### src/rtl/cpu_mc_pkg.sv
// Shared definitions for the multicycle Hack core: FSM states, C-instruction
// field positions and the jump-condition helper.
package cpu_mc_pkg;

    typedef enum logic [2:0] {
        FETCH,
        LOAD,
        EXEC,
        STORE,
        HALT
    } state_e;

    localparam int BIT_A   = 12;
    localparam int BIT_ZX  = 11;
    localparam int BIT_NX  = 10;
    localparam int BIT_ZY  = 9;
    localparam int BIT_NY  = 8;
    localparam int BIT_F   = 7;
    localparam int BIT_NO  = 6;
    localparam int BIT_DA  = 5;
    localparam int BIT_DD  = 4;
    localparam int BIT_DM  = 3;
    localparam int BIT_JLT = 2;
    localparam int BIT_JEQ = 1;
    localparam int BIT_JGT = 0;

    // jmp is {jlt, jeq, jgt} exactly as it sits in the instruction.
    function automatic logic jump_cond(input logic [2:0] jmp, input logic zr, input logic ng);
        return (jmp[2] & ng) | (jmp[1] & zr) | (jmp[0] & ~ng & ~zr);
    endfunction

endpackage

### src/rtl/cpu_mc_alu.sv
// Combinational Hack ALU, parametrised in width, with zero/negative flags.
module hack_alu #(
    parameter int WIDTH = 16
) (
    input  logic [WIDTH-1:0] x_i,
    input  logic [WIDTH-1:0] y_i,
    input  logic             zx_i,
    input  logic             nx_i,
    input  logic             zy_i,
    input  logic             ny_i,
    input  logic             f_i,
    input  logic             no_i,
    output logic [WIDTH-1:0] out_o,
    output logic             zr_o,
    output logic             ng_o
);

    logic [WIDTH-1:0] xz, xn, yz, yn, fo;

    always_comb begin
        xz    = zx_i ? '0 : x_i;
        xn    = nx_i ? ~xz : xz;
        yz    = zy_i ? '0 : y_i;
        yn    = ny_i ? ~yz : yz;
        fo    = f_i ? (xn + yn) : (xn & yn);
        out_o = no_i ? ~fo : fo;
        zr_o  = (out_o == '0);
        ng_o  = out_o[WIDTH-1];
    end

endmodule

### src/rtl/cpu_mc.sv
// Multicycle Hack CPU: FETCH/LOAD/EXEC/STORE/HALT over handshaked instruction
// and data ports, with a retired-instruction counter and self-loop halt.
module cpu_mc
    import cpu_mc_pkg::*;
#(
    parameter int WIDTH    = 16,
    parameter int PC_WIDTH = 15
) (
    input  logic                clk,
    input  logic                reset,
    output logic [PC_WIDTH-1:0] imem_addr,
    input  logic                imem_valid,
    input  logic [WIDTH-1:0]    instruction,
    output logic                dmem_req,
    output logic                dmem_we,
    output logic [WIDTH-1:0]    dmem_addr,
    output logic [WIDTH-1:0]    dmem_wdata,
    input  logic                dmem_ready,
    input  logic [WIDTH-1:0]    dmem_rdata,
    output logic [WIDTH-1:0]    instret,
    output logic                halted
);

    state_e              state_q, state_d;
    logic [PC_WIDTH-1:0] pc_q, pc_d;
    logic [WIDTH-1:0]    a_q, a_d;
    logic [WIDTH-1:0]    dreg_q, dreg_d;
    logic [WIDTH-1:0]    ir_q, ir_d;
    logic [WIDTH-1:0]    mdr_q, mdr_d;
    logic [WIDTH-1:0]    instret_q, instret_d;
    logic                req_q, req_d;
    logic                we_q, we_d;
    logic [WIDTH-1:0]    addr_q, addr_d;
    logic [WIDTH-1:0]    wdata_q, wdata_d;
    logic                halt_pend_q, halt_pend_d;

    logic                is_c;
    logic [WIDTH-1:0]    alu_out;
    logic                alu_zr, alu_ng;
    logic                take;
    logic                self_loop;
    logic [PC_WIDTH-1:0] pc_next;

    assign is_c = ir_q[WIDTH-1];

    hack_alu #(.WIDTH(WIDTH)) u_alu (
        .x_i   (dreg_q),
        .y_i   (ir_q[BIT_A] ? mdr_q : a_q),
        .zx_i  (ir_q[BIT_ZX]),
        .nx_i  (ir_q[BIT_NX]),
        .zy_i  (ir_q[BIT_ZY]),
        .ny_i  (ir_q[BIT_NY]),
        .f_i   (ir_q[BIT_F]),
        .no_i  (ir_q[BIT_NO]),
        .out_o (alu_out),
        .zr_o  (alu_zr),
        .ng_o  (alu_ng)
    );

    // A-instruction values land in the jump field, so jumps are gated by is_c.
    assign take      = is_c & jump_cond(ir_q[BIT_JLT:BIT_JGT], alu_zr, alu_ng);
    assign self_loop = take && (a_q[PC_WIDTH-1:0] == pc_q);
    assign pc_next   = take ? a_q[PC_WIDTH-1:0] : pc_q + 1'b1;

    always_comb begin
        state_d     = state_q;
        pc_d        = pc_q;
        a_d         = a_q;
        dreg_d      = dreg_q;
        ir_d        = ir_q;
        mdr_d       = mdr_q;
        instret_d   = instret_q;
        req_d       = req_q;
        we_d        = we_q;
        addr_d      = addr_q;
        wdata_d     = wdata_q;
        halt_pend_d = halt_pend_q;

        unique case (state_q)
            FETCH: begin
                if (imem_valid) begin
                    ir_d = instruction;
                    if (instruction[WIDTH-1] && instruction[BIT_A]) begin
                        state_d = LOAD;
                        req_d   = 1'b1;
                        we_d    = 1'b0;
                        addr_d  = a_q;
                    end else begin
                        state_d = EXEC;
                    end
                end
            end
            LOAD: begin
                if (dmem_ready) begin
                    mdr_d   = dmem_rdata;
                    req_d   = 1'b0;
                    state_d = EXEC;
                end
            end
            EXEC: begin
                pc_d = pc_next;
                if (!is_c) begin
                    a_d = {1'b0, ir_q[WIDTH-2:0]};
                end else begin
                    if (ir_q[BIT_DA]) a_d = alu_out;
                    if (ir_q[BIT_DD]) dreg_d = alu_out;
                end
                // Store address is the A value from before this instruction.
                if (is_c && ir_q[BIT_DM]) begin
                    req_d       = 1'b1;
                    we_d        = 1'b1;
                    addr_d      = a_q;
                    wdata_d     = alu_out;
                    halt_pend_d = self_loop;
                    state_d     = STORE;
                end else begin
                    instret_d = instret_q + 1'b1;
                    state_d   = self_loop ? HALT : FETCH;
                end
            end
            STORE: begin
                if (dmem_ready) begin
                    req_d     = 1'b0;
                    we_d      = 1'b0;
                    instret_d = instret_q + 1'b1;
                    state_d   = halt_pend_q ? HALT : FETCH;
                end
            end
            HALT: begin
                state_d = HALT;
            end
            default: begin
                state_d = FETCH;
            end
        endcase
    end

    always_ff @(posedge clk or posedge reset) begin
        if (reset) begin
            state_q     <= FETCH;
            pc_q        <= '0;
            a_q         <= '0;
            dreg_q      <= '0;
            ir_q        <= '0;
            mdr_q       <= '0;
            instret_q   <= '0;
            req_q       <= 1'b0;
            we_q        <= 1'b0;
            addr_q      <= '0;
            wdata_q     <= '0;
            halt_pend_q <= 1'b0;
        end else begin
            state_q     <= state_d;
            pc_q        <= pc_d;
            a_q         <= a_d;
            dreg_q      <= dreg_d;
            ir_q        <= ir_d;
            mdr_q       <= mdr_d;
            instret_q   <= instret_d;
            req_q       <= req_d;
            we_q        <= we_d;
            addr_q      <= addr_d;
            wdata_q     <= wdata_d;
            halt_pend_q <= halt_pend_d;
        end
    end

    assign imem_addr  = pc_q;
    assign dmem_req   = req_q;
    assign dmem_we    = we_q;
    assign dmem_addr  = addr_q;
    assign dmem_wdata = wdata_q;
    assign instret    = instret_q;
    assign halted     = (state_q == HALT);

endmodule

### config.mk
export PLATFORM = ihp-sg13g2
export DESIGN_NAME = cpu_mc
export DESIGN_NICKNAME = d
export VERILOG_FILES = /design/src/rtl/cpu_mc_pkg.sv /design/src/rtl/cpu_mc_alu.sv /design/src/rtl/cpu_mc.sv
export SDC_FILE = /design/constraint.sdc
export NUM_CORES = 1
export LEC_CHECK = 0
export ABC_CLOCK_PERIOD_IN_PS = 3560
export BUFFER_PORTS_ARGS = -buffer_cell sg13g2_buf_2
export CELL_PAD_IN_SITES_DETAIL_PLACEMENT = 1
export CELL_PAD_IN_SITES_GLOBAL_PLACEMENT = 1
export CORE_UTILIZATION = 48
export CTS_CLUSTER_SIZE = 8
export DETAILED_ROUTE_END_ITERATION = 8
export GPL_TIMING_DRIVEN = 0
export PLACE_DENSITY_LB_ADDON = 0.2
export REMOVE_ABC_BUFFERS = 1
export SLEW_MARGIN = 20
export SYNTH_ARGS = -nofsm -noshare
export SYNTH_HDL_FRONTEND = slang
export SYNTH_SLANG_ARGS = --single-unit
### constraint.sdc
create_clock -name clk -period 3.56 [get_ports clk]
set_clock_uncertainty 0.05 [all_clocks]
set_input_delay 0.534 -clock clk [delete_from_list [all_inputs] [get_ports clk]]
set_output_delay 0.534 -clock clk [all_outputs]
set_load 0.01 [all_outputs]
### ihp-sg13g2_excerpts/config.mk
# Some lines of ihp-sg13g2/config.mk
# The design's config.mk overrides what is set with ?=.
export DONT_USE_CELLS += \
sg13g2_lgcp_1 \
sg13g2_sighold \
sg13g2_slgcp_1 \
sg13g2_dfrbp_2
export IO_PLACER_V ?= Metal2
export IO_PLACER_H ?= Metal3
export MIN_ROUTING_LAYER    ?= Metal2
export MAX_ROUTING_LAYER    ?= Metal5
### ihp-sg13g2_excerpts/tech.lef
# Some lines of ihp-sg13g2/lef/sg13g2_tech.lef
LAYER Metal2
  TYPE ROUTING ;
  DIRECTION VERTICAL ;
  PITCH 0.48 ;
  WIDTH 0.20 ;
END Metal2
LAYER Metal3
  TYPE ROUTING ;
  DIRECTION HORIZONTAL ;
  PITCH 0.42 ;
  WIDTH 0.20 ;
END Metal3
LAYER Metal4
  TYPE ROUTING ;
  DIRECTION VERTICAL ;
  PITCH 0.48 ;
  WIDTH 0.20 ;
END Metal4
LAYER Metal5
  TYPE ROUTING ;
  DIRECTION HORIZONTAL ;
  PITCH 0.42 ;
  WIDTH 0.20 ;
END Metal5
# Some lines of ihp-sg13g2/lef/sg13g2_stdcell.lef
SITE CoreSite
  CLASS CORE ;
  SIZE 0.48 BY 3.78 ;
END CoreSite
### ihp-sg13g2_excerpts/setRC.tcl
# Some lines of ihp-sg13g2/setRC.tcl
# kohm/um and pF/um, for estimates until the routed wires are extracted.
set_layer_rc -layer Metal2 -resistance 2.53519E-03 -capacitance 1.69121E-04
set_layer_rc -layer Metal3 -resistance 1.54329E-03 -capacitance 1.82832E-04
set_layer_rc -layer Metal4 -resistance 6.31424E-04 -capacitance 1.66454E-04
set_layer_rc -layer Metal5 -resistance 6.84051E-04 -capacitance 8.57431E-05
set_wire_rc -signal -resistance 2.07259E-03 -capacitance 1.73072E-04
set_wire_rc -clock -resistance 2.48603E-03 -capacitance 1.44812E-04
### ihp-sg13g2_excerpts/cells.lib
/* Excerpt of the cell library that the flow read, with its values unchanged. Cells: for some kinds
   of gate, the type with the most total area after synthesis of the first run. Some cells of the
   worst setup path after layout of the first run are included. Some of that path's arcs have their
   delay table, with only the index points near the path's slews and loads. Where several tables fit
   an arc's edges, the slowest sets its delay; tables that set no delay on this path are left out.
   Further tables are examples, with their first few index points only. Other cells, attributes and
   tables are omitted. */
/* ihp-sg13g2/lib/sg13g2_stdcell_typ_1p20V_25C.lib */
library (sg13g2_stdcell_typ_1p20V_25C) {
  delay_model : table_lookup;
  capacitive_load_unit (1,pf);
  leakage_power_unit : "1pW";
  time_unit : "1ns";
  voltage_unit : "1V";
  nom_temperature : 25;
  nom_voltage : 1.2;
  operating_conditions (sg13g2_stdcell_typ_1p20V_25C) {
    process : 1;
    temperature : 25;
    voltage : 1.2;
  }
  power_lut_template (POWER_7x7ds1) {
    variable_1 : input_transition_time;
    variable_2 : total_output_net_capacitance;
  }
  lu_table_template (TIMING_DELAY_7x7ds1) {
    variable_1 : input_net_transition;
    variable_2 : total_output_net_capacitance;
  }
  power_lut_template (passive_POWER_7x1ds1) {
    variable_1 : input_transition_time;
  }
  cell (sg13g2_a21oi_1) {
    area : 9.072;
    cell_leakage_power : 114.477;
    pin (Y) {
      direction : "output";
      function : "!((A1*A2)+B1)";
    }
    pin (A1) {
      direction : "input";
      capacitance : 0.00301392;
    }
    pin (A2) {
      direction : "input";
      capacitance : 0.00304949;
    }
    pin (B1) {
      direction : "input";
      capacitance : 0.00287829;
    }
  }
  cell (sg13g2_a22oi_1) {
    area : 10.8486;
    pin (Y) {
      direction : "output";
      function : "!((A1*A2)+(B1*B2))";
      timing () {
        related_pin : "B1";
        timing_sense : negative_unate;
        timing_type : combinational;
        when : "(A1 * !A2)";
        cell_rise (TIMING_DELAY_7x7ds1) {
          index_1 ("0.0186, 0.0966");
          index_2 ("0.001, 0.0234");
          values ( \
            "0.0570122, 0.189285", \
            "0.0875936, 0.225227" \
          );
        }
      }
    }
    pin (A1) {
      direction : "input";
      capacitance : 0.00310361;
    }
    pin (A2) {
      direction : "input";
      capacitance : 0.00309569;
    }
    pin (B1) {
      direction : "input";
      capacitance : 0.00303787;
    }
    pin (B2) {
      direction : "input";
      capacitance : 0.00301539;
    }
  }
  cell (sg13g2_buf_1) {
    area : 7.2576;
    pin (X) {
      direction : "output";
      function : "A";
      timing () {
        related_pin : "A";
        timing_sense : positive_unate;
        timing_type : combinational;
        cell_fall (TIMING_DELAY_7x7ds1) {
          index_1 ("0.0186, 0.0966, 0.174");
          index_2 ("0.001, 0.0234");
          values ( \
            "0.0526983, 0.107891", \
            "0.0854813, 0.142136", \
            "0.105421, 0.163464" \
          );
        }
      }
    }
    pin (A) {
      direction : "input";
      capacitance : 0.00226339;
    }
  }
  cell (sg13g2_dfrbpq_1) {
    area : 48.9888;
    cell_leakage_power : 510.516;
    pin (Q) {
      direction : "output";
      function : "IQ";
    }
    pin (CLK) {
      direction : "input";
      capacitance : 0.00276968;
      internal_power () {
        rise_power (passive_POWER_7x1ds1) {
          index_1 ("0.0186, 0.0966, 0.174");
          values ( \
            "0.0110468, 0.0106605, 0.0106869" \
          );
        }
      }
    }
    pin (D) {
      direction : "input";
      capacitance : 0.00141962;
    }
    pin (RESET_B) {
      direction : "input";
      capacitance : 0.00508666;
    }
    ff (IQ,IQN) {
      clear : "RESET_B'";
      clocked_on : "CLK";
      next_state : "D";
    }
  }
  cell (sg13g2_dfrbpq_2) {
    area : 50.8032;
    pin (Q) {
      direction : "output";
      function : "IQ";
      timing () {
        related_pin : "CLK";
        timing_sense : non_unate;
        timing_type : rising_edge;
        cell_fall (TIMING_DELAY_7x7ds1) {
          index_1 ("0.0186, 0.0966, 0.174");
          index_2 ("0.001, 0.0468");
          values ( \
            "0.166796, 0.229169", \
            "0.204373, 0.266674", \
            "0.229688, 0.291984" \
          );
        }
      }
    }
    pin (CLK) {
      direction : "input";
      capacitance : 0.00277906;
    }
    pin (D) {
      direction : "input";
      capacitance : 0.00142328;
    }
    pin (RESET_B) {
      direction : "input";
      capacitance : 0.00513072;
    }
    ff (IQ,IQN) {
      clear : "RESET_B'";
      clocked_on : "CLK";
      next_state : "D";
    }
  }
  cell (sg13g2_mux2_1) {
    area : 18.144;
    cell_leakage_power : 246.339;
    pin (X) {
      direction : "output";
      function : "(!S*A0)+(S*A1)";
      timing () {
        related_pin : "S";
        timing_sense : negative_unate;
        timing_type : combinational;
        when : "(A0 * !A1)";
        cell_fall (TIMING_DELAY_7x7ds1) {
          index_1 ("0.0186, 0.0966, 0.174");
          index_2 ("0.001, 0.0234, 0.039");
          values ( \
            "0.138607, 0.204684, 0.240811", \
            "0.171992, 0.237997, 0.274246", \
            "0.193266, 0.259153, 0.295551" \
          );
        }
      }
      internal_power () {
        related_pin : "S";
        rise_power (POWER_7x7ds1) {
          index_1 ("0.0186, 0.0966, 0.174");
          index_2 ("0.001, 0.0234, 0.039");
          values ( \
            "0.00907677, 0.00945737, 0.00948487", \
            "0.00898543, 0.00934673, 0.00940513", \
            "0.00895423, 0.00924473, 0.00930633" \
          );
        }
      }
    }
    pin (A0) {
      direction : "input";
      capacitance : 0.00278055;
    }
    pin (A1) {
      direction : "input";
      capacitance : 0.00288461;
    }
    pin (S) {
      direction : "input";
      capacitance : 0.00505031;
    }
  }
  cell (sg13g2_nand2_1) {
    area : 7.2576;
    cell_leakage_power : 81.2456;
    pin (Y) {
      direction : "output";
      function : "!(A*B)";
    }
    pin (A) {
      direction : "input";
      capacitance : 0.00288593;
    }
    pin (B) {
      direction : "input";
      capacitance : 0.00297812;
    }
  }
  cell (sg13g2_nand2b_1) {
    area : 9.072;
    pin (Y) {
      direction : "output";
      function : "!(!A_N*B)";
      timing () {
        related_pin : "A_N";
        timing_sense : positive_unate;
        timing_type : combinational;
        cell_fall (TIMING_DELAY_7x7ds1) {
          index_1 ("0.0186, 0.0966");
          index_2 ("0.001, 0.0234");
          values ( \
            "0.0626503, 0.158686", \
            "0.0948581, 0.191487" \
          );
        }
      }
    }
    pin (A_N) {
      direction : "input";
      capacitance : 0.00224218;
    }
    pin (B) {
      direction : "input";
      capacitance : 0.00302537;
    }
  }
  cell (sg13g2_o21ai_1) {
    area : 9.072;
    pin (Y) {
      direction : "output";
      function : "!((A1+A2)*B1)";
      timing () {
        related_pin : "A1";
        timing_sense : negative_unate;
        timing_type : combinational;
        cell_fall (TIMING_DELAY_7x7ds1) {
          index_1 ("0.0186, 0.0966, 0.174");
          index_2 ("0.001, 0.0234, 0.039");
          values ( \
            "0.0463427, 0.141384, 0.206096", \
            "0.0732122, 0.176555, 0.241735", \
            "0.089886, 0.206298, 0.274053" \
          );
        }
      }
    }
    pin (A1) {
      direction : "input";
      capacitance : 0.00337155;
    }
    pin (A2) {
      direction : "input";
      capacitance : 0.0033406;
    }
    pin (B1) {
      direction : "input";
      capacitance : 0.00320963;
    }
  }
  cell (sg13g2_xnor2_1) {
    area : 14.5152;
    cell_leakage_power : 194.767;
    pin (Y) {
      direction : "output";
      function : "!(A^B)";
      timing () {
        related_pin : "B";
        timing_sense : positive_unate;
        timing_type : combinational;
        when : "A";
        cell_fall (TIMING_DELAY_7x7ds1) {
          index_1 ("0.0186, 0.0966");
          index_2 ("0.001, 0.0234");
          values ( \
            "0.0719399, 0.16319", \
            "0.103958, 0.197621" \
          );
        }
      }
    }
    pin (A) {
      direction : "input";
      capacitance : 0.00562179;
    }
    pin (B) {
      direction : "input";
      capacitance : 0.00508831;
    }
  }
}
Word-level counts from Yosys, hierarchy flattened --
Index checks and enable logic that the tools add are counted. W data, S select, Z words.
Cells by class: mux-type cells 33, reductions and logical operators 20, $add $sub $neg 3, bitwise operators 13, equality and inequality tests 13
Operators with widths (number):
- $mux W16 | 14
- $pmux W16 S2 | 2
- $not A16 Y16 | 3
- $mux W3 | 6
- $add A16 B1 Y16 const B | 1
- $add A16 B16 Y16 | 1
- $and A16 B16 Y16 | 1
- $logic_not A16 Y1 | 1
- $add A15 B1 Y15 const B | 1
- $eq A15 B15 Y1 | 1
- $mux W15 | 1
- $pmux W3 S5 | 1
- $ne A2 B2 Y1 const B | 7
- $reduce_and A5 Y1 | 2
- $reduce_and A3 Y1 | 3
- $reduce_and A2 Y1 | 4
- $eq A3 B2 Y1 const B | 2
- $mux W1 | 6
- $pmux W1 S3 | 2
- $reduce_bool A3 Y1 | 2
- $and A1 B1 Y1 | 5
- $reduce_and A4 Y1 | 1
- $reduce_bool A2 Y1 | 2
- $eq A3 B1 Y1 const B | 1
- other kinds (8) | 12
Word-level totals: register bits after elaboration 133, output and inout bits 66

Depth between registers and ports, before layout --
Gate-level depths: netlist of the first run.
depth after elaboration 17, gate-level depth with buffers 23, gate-level depth less buffers 15

Cells and area by module --
From an unflattened synthesis of the first run, not the netlist that was laid out.
Second synthesis, totals: cells, all modules 832, area total of the unflattened synthesis 14485.4 um^2
Modules (own cells, without submodules):
- cpu_mc | cells an instance 534, times used 1, sequential area each 6515.5 um^2, area an instance 11250.6 um^2
- hack_alu | cells an instance 298, times used 1, sequential area each 0.0 um^2, area an instance 3234.8 um^2

Least setup slack after synthesis of the first run --
No wires, ideal clock.
path kind register -> register, start register ir_q[12], end register pc_q[4], in the netlist imem_addr[4], path buffers 5, stages on the path, launching flop included 21, data arrival time 2.770 ns, period minus slack after synthesis 2.948 ns, data required time 3.382 ns, slack 0.612 ns, setup time 0.128 ns, cells stage by stage dfrbpq_1 > buf_8 > buf_16 > mux2_2 > a21o_2 > nand3_1 > a21o_1 > or2_1 > buf_4 > a221oi_1 > a221oi_1 > o21ai_1 > a221oi_1 > or4_1 > or4_1 > or3_1 > a221oi_1 > buf_4 > buf_8 > mux2_1 > a22oi_1
Between the ends: cells in the longest elaborated chain, start to end 14, elaborated cells between the ends (all ways) 20
Ends and longest elaborated chain:
- start, declared | line cpu_mc.sv:28 | logic [WIDTH-1:0] ir_q, ir_d;
- start signal, assigned | line cpu_mc.sv:157 | ir_q <= ir_d;
- $mux W16 (*) | line cpu_mc.sv:48 | .y_i (ir_q[BIT_A] ? mdr_q : a_q),
- $mux W16 (*) | line cpu_mc_alu.sv:23 | yz = zy_i ? '0 : y_i;
- $not A16 Y16 | line cpu_mc_alu.sv:24 | yn = ny_i ? ~yz : yz;
- $mux W16 (*) | line cpu_mc_alu.sv:24
- $add A16 B16 Y16 or $and A16 B16 Y16 (tied branches) | line cpu_mc_alu.sv:25 | fo = f_i ? (xn + yn) : (xn & yn);
- $mux W16 (*) | line cpu_mc_alu.sv:25
- $not A16 Y16 | line cpu_mc_alu.sv:26 | out_o = no_i ? ~fo : fo;
- $mux W16 (*) | line cpu_mc_alu.sv:26
- $logic_not A16 Y1 or $not A1 Y1 (tied branches) | line cpu_mc_alu.sv:27, cpu_mc_pkg.sv:29
- $and A1 B1 Y1 or $not A1 Y1 (tied branches) | line cpu_mc_pkg.sv:29 | return (jmp[2] & ng) | (jmp[1] & zr) | (jmp[0] & ~ng & ~zr);
- $or A1 B1 Y1 or $and A1 B1 Y1 (tied branches) | line cpu_mc_pkg.sv:29
- $or A1 B1 Y1 (*) | line cpu_mc_pkg.sv:29
- $and A1 B1 Y1 (*) | line cpu_mc.sv:61 | assign take = is_c & jump_cond(ir_q[BIT_JLT:BIT_JGT], alu_zr, alu_ng);
- $mux W15 (*) | line cpu_mc.sv:63 | assign pc_next = take ? a_q[PC_WIDTH-1:0] : pc_q + 1'b1;
- end signal, assigned | line cpu_mc.sv:154 | pc_q <= pc_d;
- end, declared | line cpu_mc.sv:25 | logic [PC_WIDTH-1:0] pc_q, pc_d;
Mark *: on every way between the ends. The rest lies on a longest branch, timed or not. A chain may end at the register's enable or synchronous reset.

Worst setup path after layout of the first run --
start register ir_q[11], end register pc_q[3], in the netlist imem_addr[3]
Between the ends: cells in the longest elaborated chain, start to end 13, elaborated cells between the ends (all ways) 19
Ends and longest elaborated chain:
- $mux W16 (*) | line cpu_mc_alu.sv:21 | xz = zx_i ? '0 : x_i;
- $not A16 Y16 | line cpu_mc_alu.sv:22 | xn = nx_i ? ~xz : xz;
- $mux W16 (*) | line cpu_mc_alu.sv:22
- $add A16 B16 Y16 or $and A16 B16 Y16 (tied branches) | line cpu_mc_alu.sv:25
- $mux W16 (*) | line cpu_mc_alu.sv:25
- $not A16 Y16 | line cpu_mc_alu.sv:26
- $mux W16 (*) | line cpu_mc_alu.sv:26
- $logic_not A16 Y1 or $not A1 Y1 (tied branches) | line cpu_mc_alu.sv:27, cpu_mc_pkg.sv:29
- $and A1 B1 Y1 or $not A1 Y1 (tied branches) | line cpu_mc_pkg.sv:29
- $or A1 B1 Y1 or $and A1 B1 Y1 (tied branches) | line cpu_mc_pkg.sv:29
- $or A1 B1 Y1 (*) | line cpu_mc_pkg.sv:29
- $and A1 B1 Y1 (*) | line cpu_mc.sv:61
- $mux W15 (*) | line cpu_mc.sv:63
Marked as above.

Use of the excerpt's cells after synthesis of the first run --
Instances and area:
- dfrbpq_1 | number 133, area 6515.5 um^2
- mux2_1 | number 107, area 1941.4 um^2
- xnor2_1 | number 71, area 1030.6 um^2
- nand2_1 | number 80, area 580.6 um^2
- a21oi_1 | number 62, area 562.5 um^2
- o21ai_1 | number 45, area 408.2 um^2
- buf_1 | number 50, area 362.9 um^2
- a22oi_1 | number 21, area 227.8 um^2
- nand2b_1 | number 21, area 190.5 um^2
- types not in the excerpt (29) | number 383, area 3797.5 um^2
- all cells | number 973, area 15617.6 um^2

Cell delays on the worst setup path of the routed design of the first run --
Loads are pin plus wire capacitance. Wire resistance can move a delay away from a plain table lookup.
Start of the path: path kind register -> register, clock arrival at the launching flip-flop 0.3623 ns
Arc by arc:
- dfrbpq_2 | timing arc CLK to Q, transitions rise to fall, wire delay to the input 0.0000 ns, input slew 0.0228 ns, fanout 5, output load 0.0331 pF, arc delay 0.2120 ns, arrival at the output 0.5743 ns
- buf_8 | timing arc A to X, transitions fall to fall, wire delay to the input 0.0010 ns, input slew 0.0634 ns, fanout 7, output load 0.0401 pF, arc delay 0.0980 ns, arrival at the output 0.6733 ns
- buf_8 | timing arc A to X, transitions fall to fall, wire delay to the input 0.0010 ns, input slew 0.0308 ns, fanout 8, output load 0.0508 pF, arc delay 0.0860 ns, arrival at the output 0.7604 ns
- nand2b_1 | timing arc A_N to Y, transitions fall to fall, wire delay to the input 0.0008 ns, input slew 0.0336 ns, fanout 2, output load 0.0112 pF, arc delay 0.1125 ns, arrival at the output 0.8736 ns
- xnor2_1 | timing arc B to Y, transitions fall to fall, wire delay to the input 0.0001 ns, input slew 0.0794 ns, fanout 4, output load 0.0191 pF, arc delay 0.1720 ns, arrival at the output 1.0458 ns
- a22oi_1 | timing arc B2 to Y, transitions fall to rise, wire delay to the input 0.0002 ns, input slew 0.1263 ns, fanout 1, output load 0.0052 pF, arc delay 0.1110 ns, arrival at the output 1.1570 ns
- and4_2 | timing arc C to X, transitions rise to rise, wire delay to the input 0.0001 ns, input slew 0.0894 ns, fanout 5, output load 0.0232 pF, arc delay 0.2384 ns, arrival at the output 1.3954 ns
- nand2_1 | timing arc A to Y, transitions rise to fall, wire delay to the input 0.0002 ns, input slew 0.0797 ns, fanout 1, output load 0.0058 pF, arc delay 0.0713 ns, arrival at the output 1.4669 ns
- o21ai_1 | timing arc A1 to Y, transitions fall to rise, wire delay to the input 0.0001 ns, input slew 0.0535 ns, fanout 1, output load 0.0116 pF, arc delay 0.1548 ns, arrival at the output 1.6218 ns
- buf_8 | timing arc A to X, transitions rise to rise, wire delay to the input 0.0002 ns, input slew 0.1475 ns, fanout 7, output load 0.0475 pF, arc delay 0.1280 ns, arrival at the output 1.7499 ns
- o21ai_1 | timing arc A1 to Y, transitions rise to fall, wire delay to the input 0.0021 ns, input slew 0.0409 ns, fanout 1, output load 0.0055 pF, arc delay 0.0735 ns, arrival at the output 1.8255 ns
- buf_2 | timing arc A to X, transitions fall to fall, wire delay to the input 0.0001 ns, input slew 0.0531 ns, fanout 5, output load 0.0259 pF, arc delay 0.1106 ns, arrival at the output 1.9362 ns
- (+2 left out)
- nor4_1 | timing arc D to Y, transitions rise to fall, wire delay to the input 0.0001 ns, input slew 0.2866 ns, fanout 1, output load 0.0042 pF, arc delay 0.0941 ns, arrival at the output 2.3742 ns
- nand3b_1 | timing arc A_N to Y, transitions fall to fall, wire delay to the input 0.0000 ns, input slew 0.0705 ns, fanout 2, output load 0.0144 pF, arc delay 0.1794 ns, arrival at the output 2.5537 ns
- buf_1 | timing arc A to X, transitions fall to fall, wire delay to the input 0.0002 ns, input slew 0.1460 ns, fanout 1, output load 0.0040 pF, arc delay 0.1059 ns, arrival at the output 2.6598 ns
- buf_1 | timing arc A to X, transitions fall to fall, wire delay to the input 0.0000 ns, input slew 0.0269 ns, fanout 1, output load 0.0040 pF, arc delay 0.0637 ns, arrival at the output 2.7235 ns
- o21ai_1 | timing arc A1 to Y, transitions fall to rise, wire delay to the input 0.0000 ns, input slew 0.0227 ns, fanout 1, output load 0.0075 pF, arc delay 0.1137 ns, arrival at the output 2.8372 ns
- nor4_2 | timing arc D to Y, transitions rise to fall, wire delay to the input 0.0001 ns, input slew 0.1099 ns, fanout 1, output load 0.0058 pF, arc delay 0.0578 ns, arrival at the output 2.8951 ns
- a221oi_1 | timing arc C1 to Y, transitions fall to rise, wire delay to the input 0.0001 ns, input slew 0.0364 ns, fanout 1, output load 0.0067 pF, arc delay 0.1100 ns, arrival at the output 3.0052 ns
- buf_2 | timing arc A to X, transitions rise to rise, wire delay to the input 0.0001 ns, input slew 0.1493 ns, fanout 4, output load 0.0271 pF, arc delay 0.1508 ns, arrival at the output 3.1561 ns
- buf_8 | timing arc A to X, transitions rise to rise, wire delay to the input 0.0007 ns, input slew 0.0677 ns, fanout 4, output load 0.0263 pF, arc delay 0.0896 ns, arrival at the output 3.2463 ns
- buf_8 | timing arc A to X, transitions rise to rise, wire delay to the input 0.0004 ns, input slew 0.0281 ns, fanout 8, output load 0.0408 pF, arc delay 0.0759 ns, arrival at the output 3.3226 ns
- mux2_1 | timing arc S to X, transitions rise to fall, wire delay to the input 0.0005 ns, input slew 0.0328 ns, fanout 1, output load 0.0046 pF, arc delay 0.1554 ns, arrival at the output 3.4785 ns
- a22oi_1 | timing arc B1 to Y, transitions fall to rise, wire delay to the input 0.0000 ns, input slew 0.0396 ns, fanout 1, output load 0.0062 pF, arc delay 0.0962 ns, arrival at the output 3.5747 ns
At the end point: data arrival time 3.5747 ns, data required time 3.7378 ns, slack 0.1630 ns

==> impl_metrics.yaml, run 1 <==
yosys:
  synthFlopType: "dfrbpq_1"
  yosys_warnings: 1
  yosysUniqueCellTypes: 38
  syn-instance-count: 973
  ys_ff_latch: 133
  synthTopCellsByArea: "dfrbpq_1 (42%), mux2_1 (12%), xnor2_1 (6.6%)"
  synth_top_area_cell: "dfrbpq_1"
  synth_common_cells: "dfrbpq_1 (133), mux2_1 (107), nand2_1 (80)"
  yosysMostFrequentCell: "dfrbpq_1"
  synthesis.area_um2: 15600
  synth_top_area_share_pct: 41.7
  avgSynthCellArea_um2: 16.1
  yosysSeqAreaShare_pct: 41.7
finish:
  regArea_um2: 6520
  stdcell_area_um2: 19000
  fin_nets: 1277
  drive_above_1_share_pct: 16.8
  n_antenna_cell: 0
  area.growth.synth_to_final_pct: 21.9
  fillCellCount: 2145
  multi_input_area_um2: 8230
placement:
  finalWeightedCongestion: 0.519
  dp_slack_ns: -1.32
  numPortBuffers: 101
  dp_hpwl_mm: 29.1
  dpl_cell_area_um2: 16600
drt:
  vias_per_cell: 6.50
  ant_nets: 0
  wl_per_cell_um: 32.1
  routed_wl_mm: 39.9
  dr.pass1.iters: 4
  vias: 8091
  post-route-drc-count: 0
  first_iter_violations: 475
sta:
  setup_viol: 0
  max-slew-margin-rel_pct: 87.2
  drv_fanout: 1
  tightest_slew_ns: 0.322
  min_period_ns: 3.40
  finalHoldViolations: 0
  maxSlewViolCount: 0
  period_share_pct: 95.4
  fmax_ghz: 0.294
  finalWorstSetupSlack_ns: 0.163
setup_path:
  r2r_slack_ns: 0.16
  cp.required_ns: 3.74
  cp_num_buf_inv: 10
  r2r-end: "imem_addr[3]"
  worstReg2RegStart: "ir_q[11]"
  max_stage_delay_ns: 0.25
  critPathTopFamily: "buffers and inverters"
  cp.arrival_ns: 3.57
  critPathKind: "reg2reg"
  end_kind: "register"
  cp_max_fo: 8
  reg2regPathDepth: 25
  crit_path_start_kind: "register"
  crit_path_top_delay_cell: "a221oi_1"
  crit_path_frequent_cell: "buf_8"
clock_tree:
  cts_sinks: 133
  clkTransAtPathRegs_ns: 0.03
  clk_latency_ns: 0.37
  cts_max_level: 5
  clockBufferDepth: 3
  numCtsBuffers: 49
  cts_root_buf: "buf_8"
  cts_tree: "done"
floorplanning:
  die_h_um: 215
  die_area_um2: 46400
  die_w_um: 215
  taps: 0
  rows: 47
  start_util_pct: 48.8
  io_pins: 102
  core_um2: 32000
global_routing:
  grt_pass1_vias: 8384
  metal4_usage_pct: 0.209
  gr-usage-all-layers_pct: 11.3
  grt_pass1_wl_mm: 59.8
  grt_use_metal3_pct: 17.8
  grt_start_max_net_pins: 17
  busiest_layer: "Metal2"
  antenna_found_initial: 0
  gr-total-overflow: 0
  grt_use_metal2_pct: 28.2
status:
  violations: "fanout limit"
  status: "finished, violations left"
job:
  max-cap-violations: 0
min_path:
  min_path_cells: 2
  min_from: "dmem_wdata[10]"
  min_to: "dmem_wdata[10]"
  hold_class: "reg2reg"
-- how the worst max path moves through the flow --
stage | from | end | slack [ns] | depth (start not counted)
floorplan | ir_q[10] | halt_pend_q | -0.85 | 14
finish | ir_q[11] | imem_addr[3] | 0.16 | 25
CTS | ir_q[11] | imem_addr[3] | 0.002 | 24
global placement | ir_q[10] | halt_pend_q | -2.52 | 14
detailed placement | ir_q[10] | imem_addr[3] | -1.32 | 20
global route | ir_q[12] | imem_addr[3] | -0.07 | 25
-- per-stage QoR --
stage	TNS (ns)	hold WS, ns	cells	utilization [%]
5_1_grt	-0.481	0.240	1244	59.5
3_3_place_gp	-105.01	0.220	1005	49.6
6_report	0	0.234	1244	59.5
4_1_cts	0	0.237	1188	57.8
2_1_floorplan	-14.02	0.213	904	-
3_5_place_dp	-19.72	0.226	1105	51.8
-- area by class of cell --
class | count | area share (%)
multi-input combinational | 723 | 43.2
sequential | 133 | 34.3
timing repair buffer | 286 | 13.1
clock buffer | 49 | 7.90
inverter | 48 | 1.41
clock inverter | 5 | 0.143
-- cells by family (layout without fill, tap and decap cells) --
group	count (synthesis)	in the layout	synth area share [%]
xor gates and xnor gates	87	87	8.09
buffers and inverters	117	388	6.05
and+or+nand+nor	354	354	19.9
DFF	133	133	41.7
muxes	108	108	12.6
AOI/OAI and AO/OA	174	174	11.6
-- flip-flops by register name, indices dropped and copies added, names as in the netlist --
name,flops
dmem_req,1
ir_q,16
imem_addr,15
mdr_q,16
dreg_q,16
a_q,16
instret,16
dmem_wdata,16
halt_pend_q,1
dmem_we,1
state_q,3
dmem_addr,16
-- cell usage in the layout (no fill, tap or decap), drive strengths merged, types with 28 or more instances in the layout --
| cell type | Yosys | routed |
|---|---|---|
| a21o | 28 | 28 |
| a21oi | 63 | 63 |
| buf | 69 | 335 |
| dfrbpq | 133 | 133 |
| inv | 48 | 53 |
| mux2 | 108 | 108 |
| nand2 | 82 | 82 |
| nand3 | 31 | 31 |
| nor2 | 75 | 75 |
| nor2b | 30 | 30 |
| o21ai | 45 | 45 |
| xnor2 | 71 | 71 |
-- metal layers --
| layer | wire [µm] | share of wire (%) |
|---|---|---|
| Metal4 | 1220 | 3.0 |
| Metal2 | 21300 | 53 |
| Metal3 | 17400 | 44 |
| Metal5 | 0 | 0 |
-- repair_timing --
item / in CTS / in global routing
pin swaps: 19 / 42
setup buffers: 32 / 57
gates resized for setup: 39 / 26
hold endpoints to repair: 0 / 0
hold buffers: 0 / 0
setup endpoints to repair: 26 / 17
-- worst min-delay path, delay by kind of cell (launching register included) --
| kind | cells | cell delay, ns |
|---|---|---|
| AND/OR/NAND/NOR | 1 | 0.03 |
| flip-flops | 1 | 0.17 |
| AO/OA/AOI/OAI | 1 | 0.04 |
Power of run 1 is left out: the tool's default activity adds up to more than one toggle a clock period on the data nets, which glitch-free logic cannot reach.
==> run 2: changes to the inputs <==
--- a/config.mk
+++ b/config.mk
@@ -6,15 +6,14 @@
 export NUM_CORES = 1
 export LEC_CHECK = 0
 export ABC_CLOCK_PERIOD_IN_PS = 3560
-export BUFFER_PORTS_ARGS = -buffer_cell sg13g2_buf_2
 export CELL_PAD_IN_SITES_DETAIL_PLACEMENT = 1
 export CELL_PAD_IN_SITES_GLOBAL_PLACEMENT = 1
-export CORE_UTILIZATION = 48
+export CORE_UTILIZATION = 51
 export CTS_CLUSTER_SIZE = 8
 export DETAILED_ROUTE_END_ITERATION = 8
+export DONT_BUFFER_PORTS = 1
 export GPL_TIMING_DRIVEN = 0
 export PLACE_DENSITY_LB_ADDON = 0.2
-export REMOVE_ABC_BUFFERS = 1
 export SLEW_MARGIN = 20
 export SYNTH_ARGS = -nofsm -noshare
 export SYNTH_HDL_FRONTEND = slang
==> run 2 against run 1 <==
Net effect:
- the run ends with fanout limit, setup timing unresolved
- design area is 3.0% lower
- first-iteration DRC count is 28% higher
- wire length is 7.0% higher
- flip-flop and latch count stayed put
- core utilization is 2.6 points higher
- final cell count is 6.6% lower
- critical path depth is 1 higher
- register-to-register slack worse by 0.19 ns
- non-clock buffer count is 82 lower
- via count is 0.56% higher
- critical path type unchanged
- critical endpoint is now imem_addr[9]
- largest cell class unchanged
==> impl_metrics.yaml, run 2 (synthesized netlist as in run 1, its figures left out) <==
finish:
  fin_nets: 1195
  stdcell_area_um2: 18500
  drive_above_1_share_pct: 9.55
  area.growth.synth_to_final_pct: 18.2
  final_common_cell: "buf_1"
  n_antenna_cell: 0
  final_cell_mix: "buf_1 (162), dfrbpq_1 (131), mux2_1 (107)"
global_routing:
  antenna_found_initial: 0
  grt_pass1_vias: 8142
  gr-usage-all-layers_pct: 12.2
  gr-total-overflow: 0
  grt_pass1_wl_mm: 61.3
  grt_start_max_net_pins: 17
clock_tree:
  ctsHoldBuffers: 0
  cts_sinks: 133
  cts_max_level: 5
  cts_root_buf: "buf_8"
  cts_tree: "done"
  clkTransAtPathRegs_ns: 0.02
  numCtsBuffers: 49
  clk_latency_ns: 0.38
  clockBufferDepth: 3
floorplanning:
  die_h_um: 210
  io_pins: 102
  taps: 0
  start_util_pct: 52.6
  die_w_um: 210
  core_um2: 29700
  rows: 45
  die_area_um2: 44100
setup_path:
  critPathTopFamily: "buffers and inverters"
  cp_max_fo: 8
  worstReg2RegStart: "ir_q[9]"
  max_stage_delay_ns: 0.22
  r2r_slack_ns: -0.02
  end_kind: "register"
  crit_path_frequent_cell: "buf_4"
  reg2regPathDepth: 26
  cp.required_ns: 3.74
  crit_path_start_kind: "register"
  critPathKind: "reg2reg"
  cp_num_buf_inv: 12
  cp.arrival_ns: 3.76
  crit_path_top_delay_cell: "a221oi_1"
  r2r-end: "imem_addr[9]"
job:
  max-cap-violations: 0
sta:
  max-slew-margin-rel_pct: 85.4
  tightest_slew_ns: 0.365
  maxSlewViolCount: 0
  finalWorstSetupSlack_ns: -0.0244
  drv_fanout: 1
  fmax_ghz: 0.279
  period_share_pct: 101
  finalHoldViolations: 0
  timing.setup.tns_ns: -0.0244
  setup_viol: 1
  min_period_ns: 3.58
  rsz0062_at_grt: "true"
min_path:
  min_to: "ir_q[8]"
  min_from: "instruction[8]"
  min_path_cells: 1
  hold_class: "in2reg"
drt:
  ant_nets: 0
  wl_metal2_mm: 22.4
  dr.pass1.iters: 5
  routed_wl_mm: 42.7
  dr_wl_metal3_mm: 18.2
  wl_per_cell_um: 36.7
  vias: 8136
  wl_metal4_mm: 2.11
  post-route-drc-count: 0
  vias_per_cell: 7.00
  first_iter_violations: 610
status:
  violations: "fanout limit, setup timing"
  status: "finished, violations left"
placement:
  numPortBuffers: 0
  finalWeightedCongestion: 0.509
  dpl_cell_area_um2: 16100
  dp_hpwl_mm: 30.1
yosys:
  syn_nets: 1009
[run 2: cell count changes in the layout (fill, tap and decap cells not counted), moves of 4 or more]
| cell | delta |
|---|---|
| buf_1 | +4 |
| buf_16 | +6 |
| buf_8 | -4 |
| buf_2 | -96 |
| buf_4 | +8 |
[run 2: area by class of cell]
type	count	area (µm²)
buffer	67	684
clock buffer	49	1500
clock inverter	5	27.2
fill	1945	11300
inverter	48	267
multi-input combinational	723	8200
sequential	133	6520
timing repair buffer	137	1260
[run 2: repair_timing]
item,CTS,global route
gates resized for setup,23,30
pin swaps,24,30
gates cloned,0,0
endpoints found under the setup margin,17,17
setup buffers,28,38
[run 2: per-stage QoR]
step           hold WS (ns)  instances  setup slack, ns  utilization (%)
6_report              0.240       1162          -0.0244             62.1
5_1_grt               0.206       1162           -0.250             62.1
4_1_cts               0.223       1126          0.00845             60.5
3_5_place_dp          0.243       1044           -0.689             54.3
3_3_place_gp          0.226        973           -0.426             52.6
2_1_floorplan         0.213        973            0.496                -
[run 2: layer usage]
| metal | track usage, % | part of all wire (%) | vias to the layer above |
|---|---|---|---|
| Metal1 | - | - | 3848 |
| Metal2 | 31.3 | 52 | 4014 |
| Metal3 | 18.9 | 43 | 274 |
| Metal4 | 0.180 | 4.9 | 0 |
| Metal5 | 0 | 0 | - |
[run 2: how the worst max path moves through the flow]
| stage | startpoint | to | slack [ns] | depth (start not counted) |
|---|---|---|---|---|
| CTS | ir_q[10] | imem_addr[3] | 0.008 | 22 |
| detailed placement | ir_q[9] | imem_addr[8] | -0.69 | 23 |
| finish | ir_q[9] | imem_addr[9] | -0.02 | 26 |
| global placement | reset | ir_q[11] | -0.43 | 1 |
| global route | ir_q[12] | imem_addr[9] | -0.25 | 21 |
| floorplan | reset | a_q[0] | 0.50 | 1 |
Power of run 2 is left out for the same reason.
==> run 3: changes to the inputs <==
--- a/config.mk
+++ b/config.mk
@@ -8,12 +8,14 @@
 export ABC_CLOCK_PERIOD_IN_PS = 3560
 export CELL_PAD_IN_SITES_DETAIL_PLACEMENT = 1
 export CELL_PAD_IN_SITES_GLOBAL_PLACEMENT = 1
+export CORE_MARGIN = 20
 export CORE_UTILIZATION = 51
 export CTS_CLUSTER_SIZE = 8
 export DETAILED_ROUTE_END_ITERATION = 8
 export DONT_BUFFER_PORTS = 1
 export GPL_TIMING_DRIVEN = 0
 export PLACE_DENSITY_LB_ADDON = 0.2
+export SKIP_LAST_GASP = 1
 export SLEW_MARGIN = 20
 export SYNTH_ARGS = -nofsm -noshare
 export SYNTH_HDL_FRONTEND = slang
==> run 3 against run 2 <==
Net effect:
- the flow still finishes with violations (fanout limit, setup timing)
- flip-flop and latch count did not move
- wire length rose by 0.56%
- sequential share of layout area fell by 0.16 points
- core utilization rose by 0.24 points
- via count rose by 0.29%
- setup slack got worse by 0.056 ns
- die area rose by 4.8%
- first-iteration DRC count fell by 0.82%
- count of clock-buffer cells in the layout did not move
- maximum frequency fell by 1.5%
- global-route usage fell by 0.25 points
- critical endpoint is now halt_pend_q
- largest cell class unchanged
==> impl_metrics.yaml, run 3 (synthesized netlist as in run 1, its figures left out) <==
finish:
  utilization_pct: 62.4
  drive_above_1_share_pct: 10.8
  n_antenna_cell: 0
  final_cell_mix: "buf_1 (158), dfrbpq_1 (133), mux2_1 (106)"
  fin_nets: 1202
  fillCellCount: 1922
  area.growth.synth_to_final_pct: 18.7
  final_common_cell: "buf_1"
  fin_cells: 1169
global_routing:
  antenna_found_initial: 0
  grt_pass1_wl_mm: 61.9
  gr-usage-all-layers_pct: 12.0
  gr-total-overflow: 0
  grt_pass1_vias: 8145
  grt_start_max_net_pins: 17
sta:
  fmax_ghz: 0.275
  period_share_pct: 102
  min_period_ns: 3.64
  maxSlewViolCount: 0
  rsz0062_at_grt: "true"
  timing.setup.tns_ns: -0.644
  finalWorstSetupSlack_ns: -0.0805
  finalHoldViolations: 0
  whs_ns: 0.242
  tightest_slew_ns: 0.420
  max-slew-margin-rel_pct: 83.2
  setup_viol: 13
  drv_fanout: 1
drt:
  wl_metal4_mm: 2.71
  dr.pass1.iters: 5
  wl_per_cell_um: 36.7
  first_iter_violations: 605
  ant_nets: 0
  post-route-drc-count: 0
  routed_wl_mm: 42.9
  dr_wl_metal3_mm: 18.1
  vias: 8160
  vias_per_cell: 6.98
  wl_metal2_mm: 22.1
setup_path:
  crit_path_frequent_cell: "a221oi_1"
  cp.required_ns: 3.74
  critPathKind: "reg2reg"
  cp_num_buf_inv: 9
  cp_cell_sequence: "buf_4 -> buf_2 -> buf_2 -> xnor2_1 -> a221oi_1 -> and3_1 -> or2_1 -> buf_8 -> a221oi_1 -> a221oi_1 -> o21ai_1 -> buf_1 -> a221oi_1 -> or4_1 -> or4_1 -> buf_1 -> nor4_2 -> a221oi_1 -> buf_4 -> buf_8 -> buf_16 -> or4_1 -> o21ai_1"
  cp.arrival_ns: 3.82
  cp_max_fo: 8
  end_kind: "register"
  crit_path_start_kind: "register"
  max_stage_delay_ns: 0.25
  critPathTopFamily: "simple AND/OR/NAND/NOR gates"
  crit_path_top_delay_cell: "a221oi_1"
floorplanning:
  start_util_pct: 52.6
  die_w_um: 215
  io_pins: 102
  core_um2: 29700
  die_h_um: 215
  taps: 0
  die_area_um2: 46200
  rows: 45
clock_tree:
  cts_sinks: 133
  clk_latency_ns: 0.37
  cts_root_buf: "buf_8"
  numCtsBuffers: 49
  clkTransAtPathRegs_ns: 0.03
  clockBufferDepth: 3
  cts_tree: "done"
  ctsHoldBuffers: 0
  cts_max_level: 5
status:
  status: "finished, violations left"
  violations: "fanout limit, setup timing"
yosys:
  syn_nets: 1009
job:
  max-cap-violations: 0
placement:
  dp_cells: 1044
  finalWeightedCongestion: 0.520
  dp_hpwl_mm: 30.6
  numPortBuffers: 0
min_path:
  hold_class: "in2reg"
[run 3: stage by stage]
stage	setup slack (ns)	area, µm²
finish	-0.0805	18500
CTS	-0.0188	18000
detailed placement	-0.699	16100
global route	-0.191	18500
floorplan	0.496	15600
global placement	-0.430	15600
[run 3: cell type report]
cell class | instances | area [µm²] | share of cell area, %
multi-input combinational | 723 | 8230 | 44.4
clock inverter | 5 | 27.2 | 0.147
inverter | 48 | 267 | 1.44
clock buffer | 49 | 1500 | 8.11
buffer | 68 | 697 | 3.76
sequential | 133 | 6520 | 35.2
timing repair buffer | 143 | 1300 | 7.01
[run 3: timing repair]
action,in CTS,in global routing
pin swaps,20,44
resized for setup,26,40
setup buffers,36,41
endpoints found under the setup margin,17,20
[run 3: layer usage]
layer,up-vias,track usage [%],part of all wire [%]
Metal4,4,0.704,6.3
Metal3,335,18.1,42
Metal2,3964,30.7,51
Metal5,-,0,0.023
Metal1,3857,-,-
[run 3: final timing paths]
| check | from | to | slack (ns) | depth (start not counted) |
|---|---|---|---|---|
| setup / recovery | ir_q[10] | halt_pend_q | -0.08 | 23 |
| hold / removal | dmem_ready | state_q[1] | 0.24 | 2 |
| setup reg to reg | ir_q[10] | halt_pend_q | -0.08 | 23 |
| hold reg to reg | halt_pend_q | halt_pend_q | 0.26 | 2 |
| max in group asynchronous | reset | ir_q[5] | 2.16 | 6 |
| min in group asynchronous | reset | instret[14] | 0.45 | 2 |
Power of run 3 is left out for the same reason.
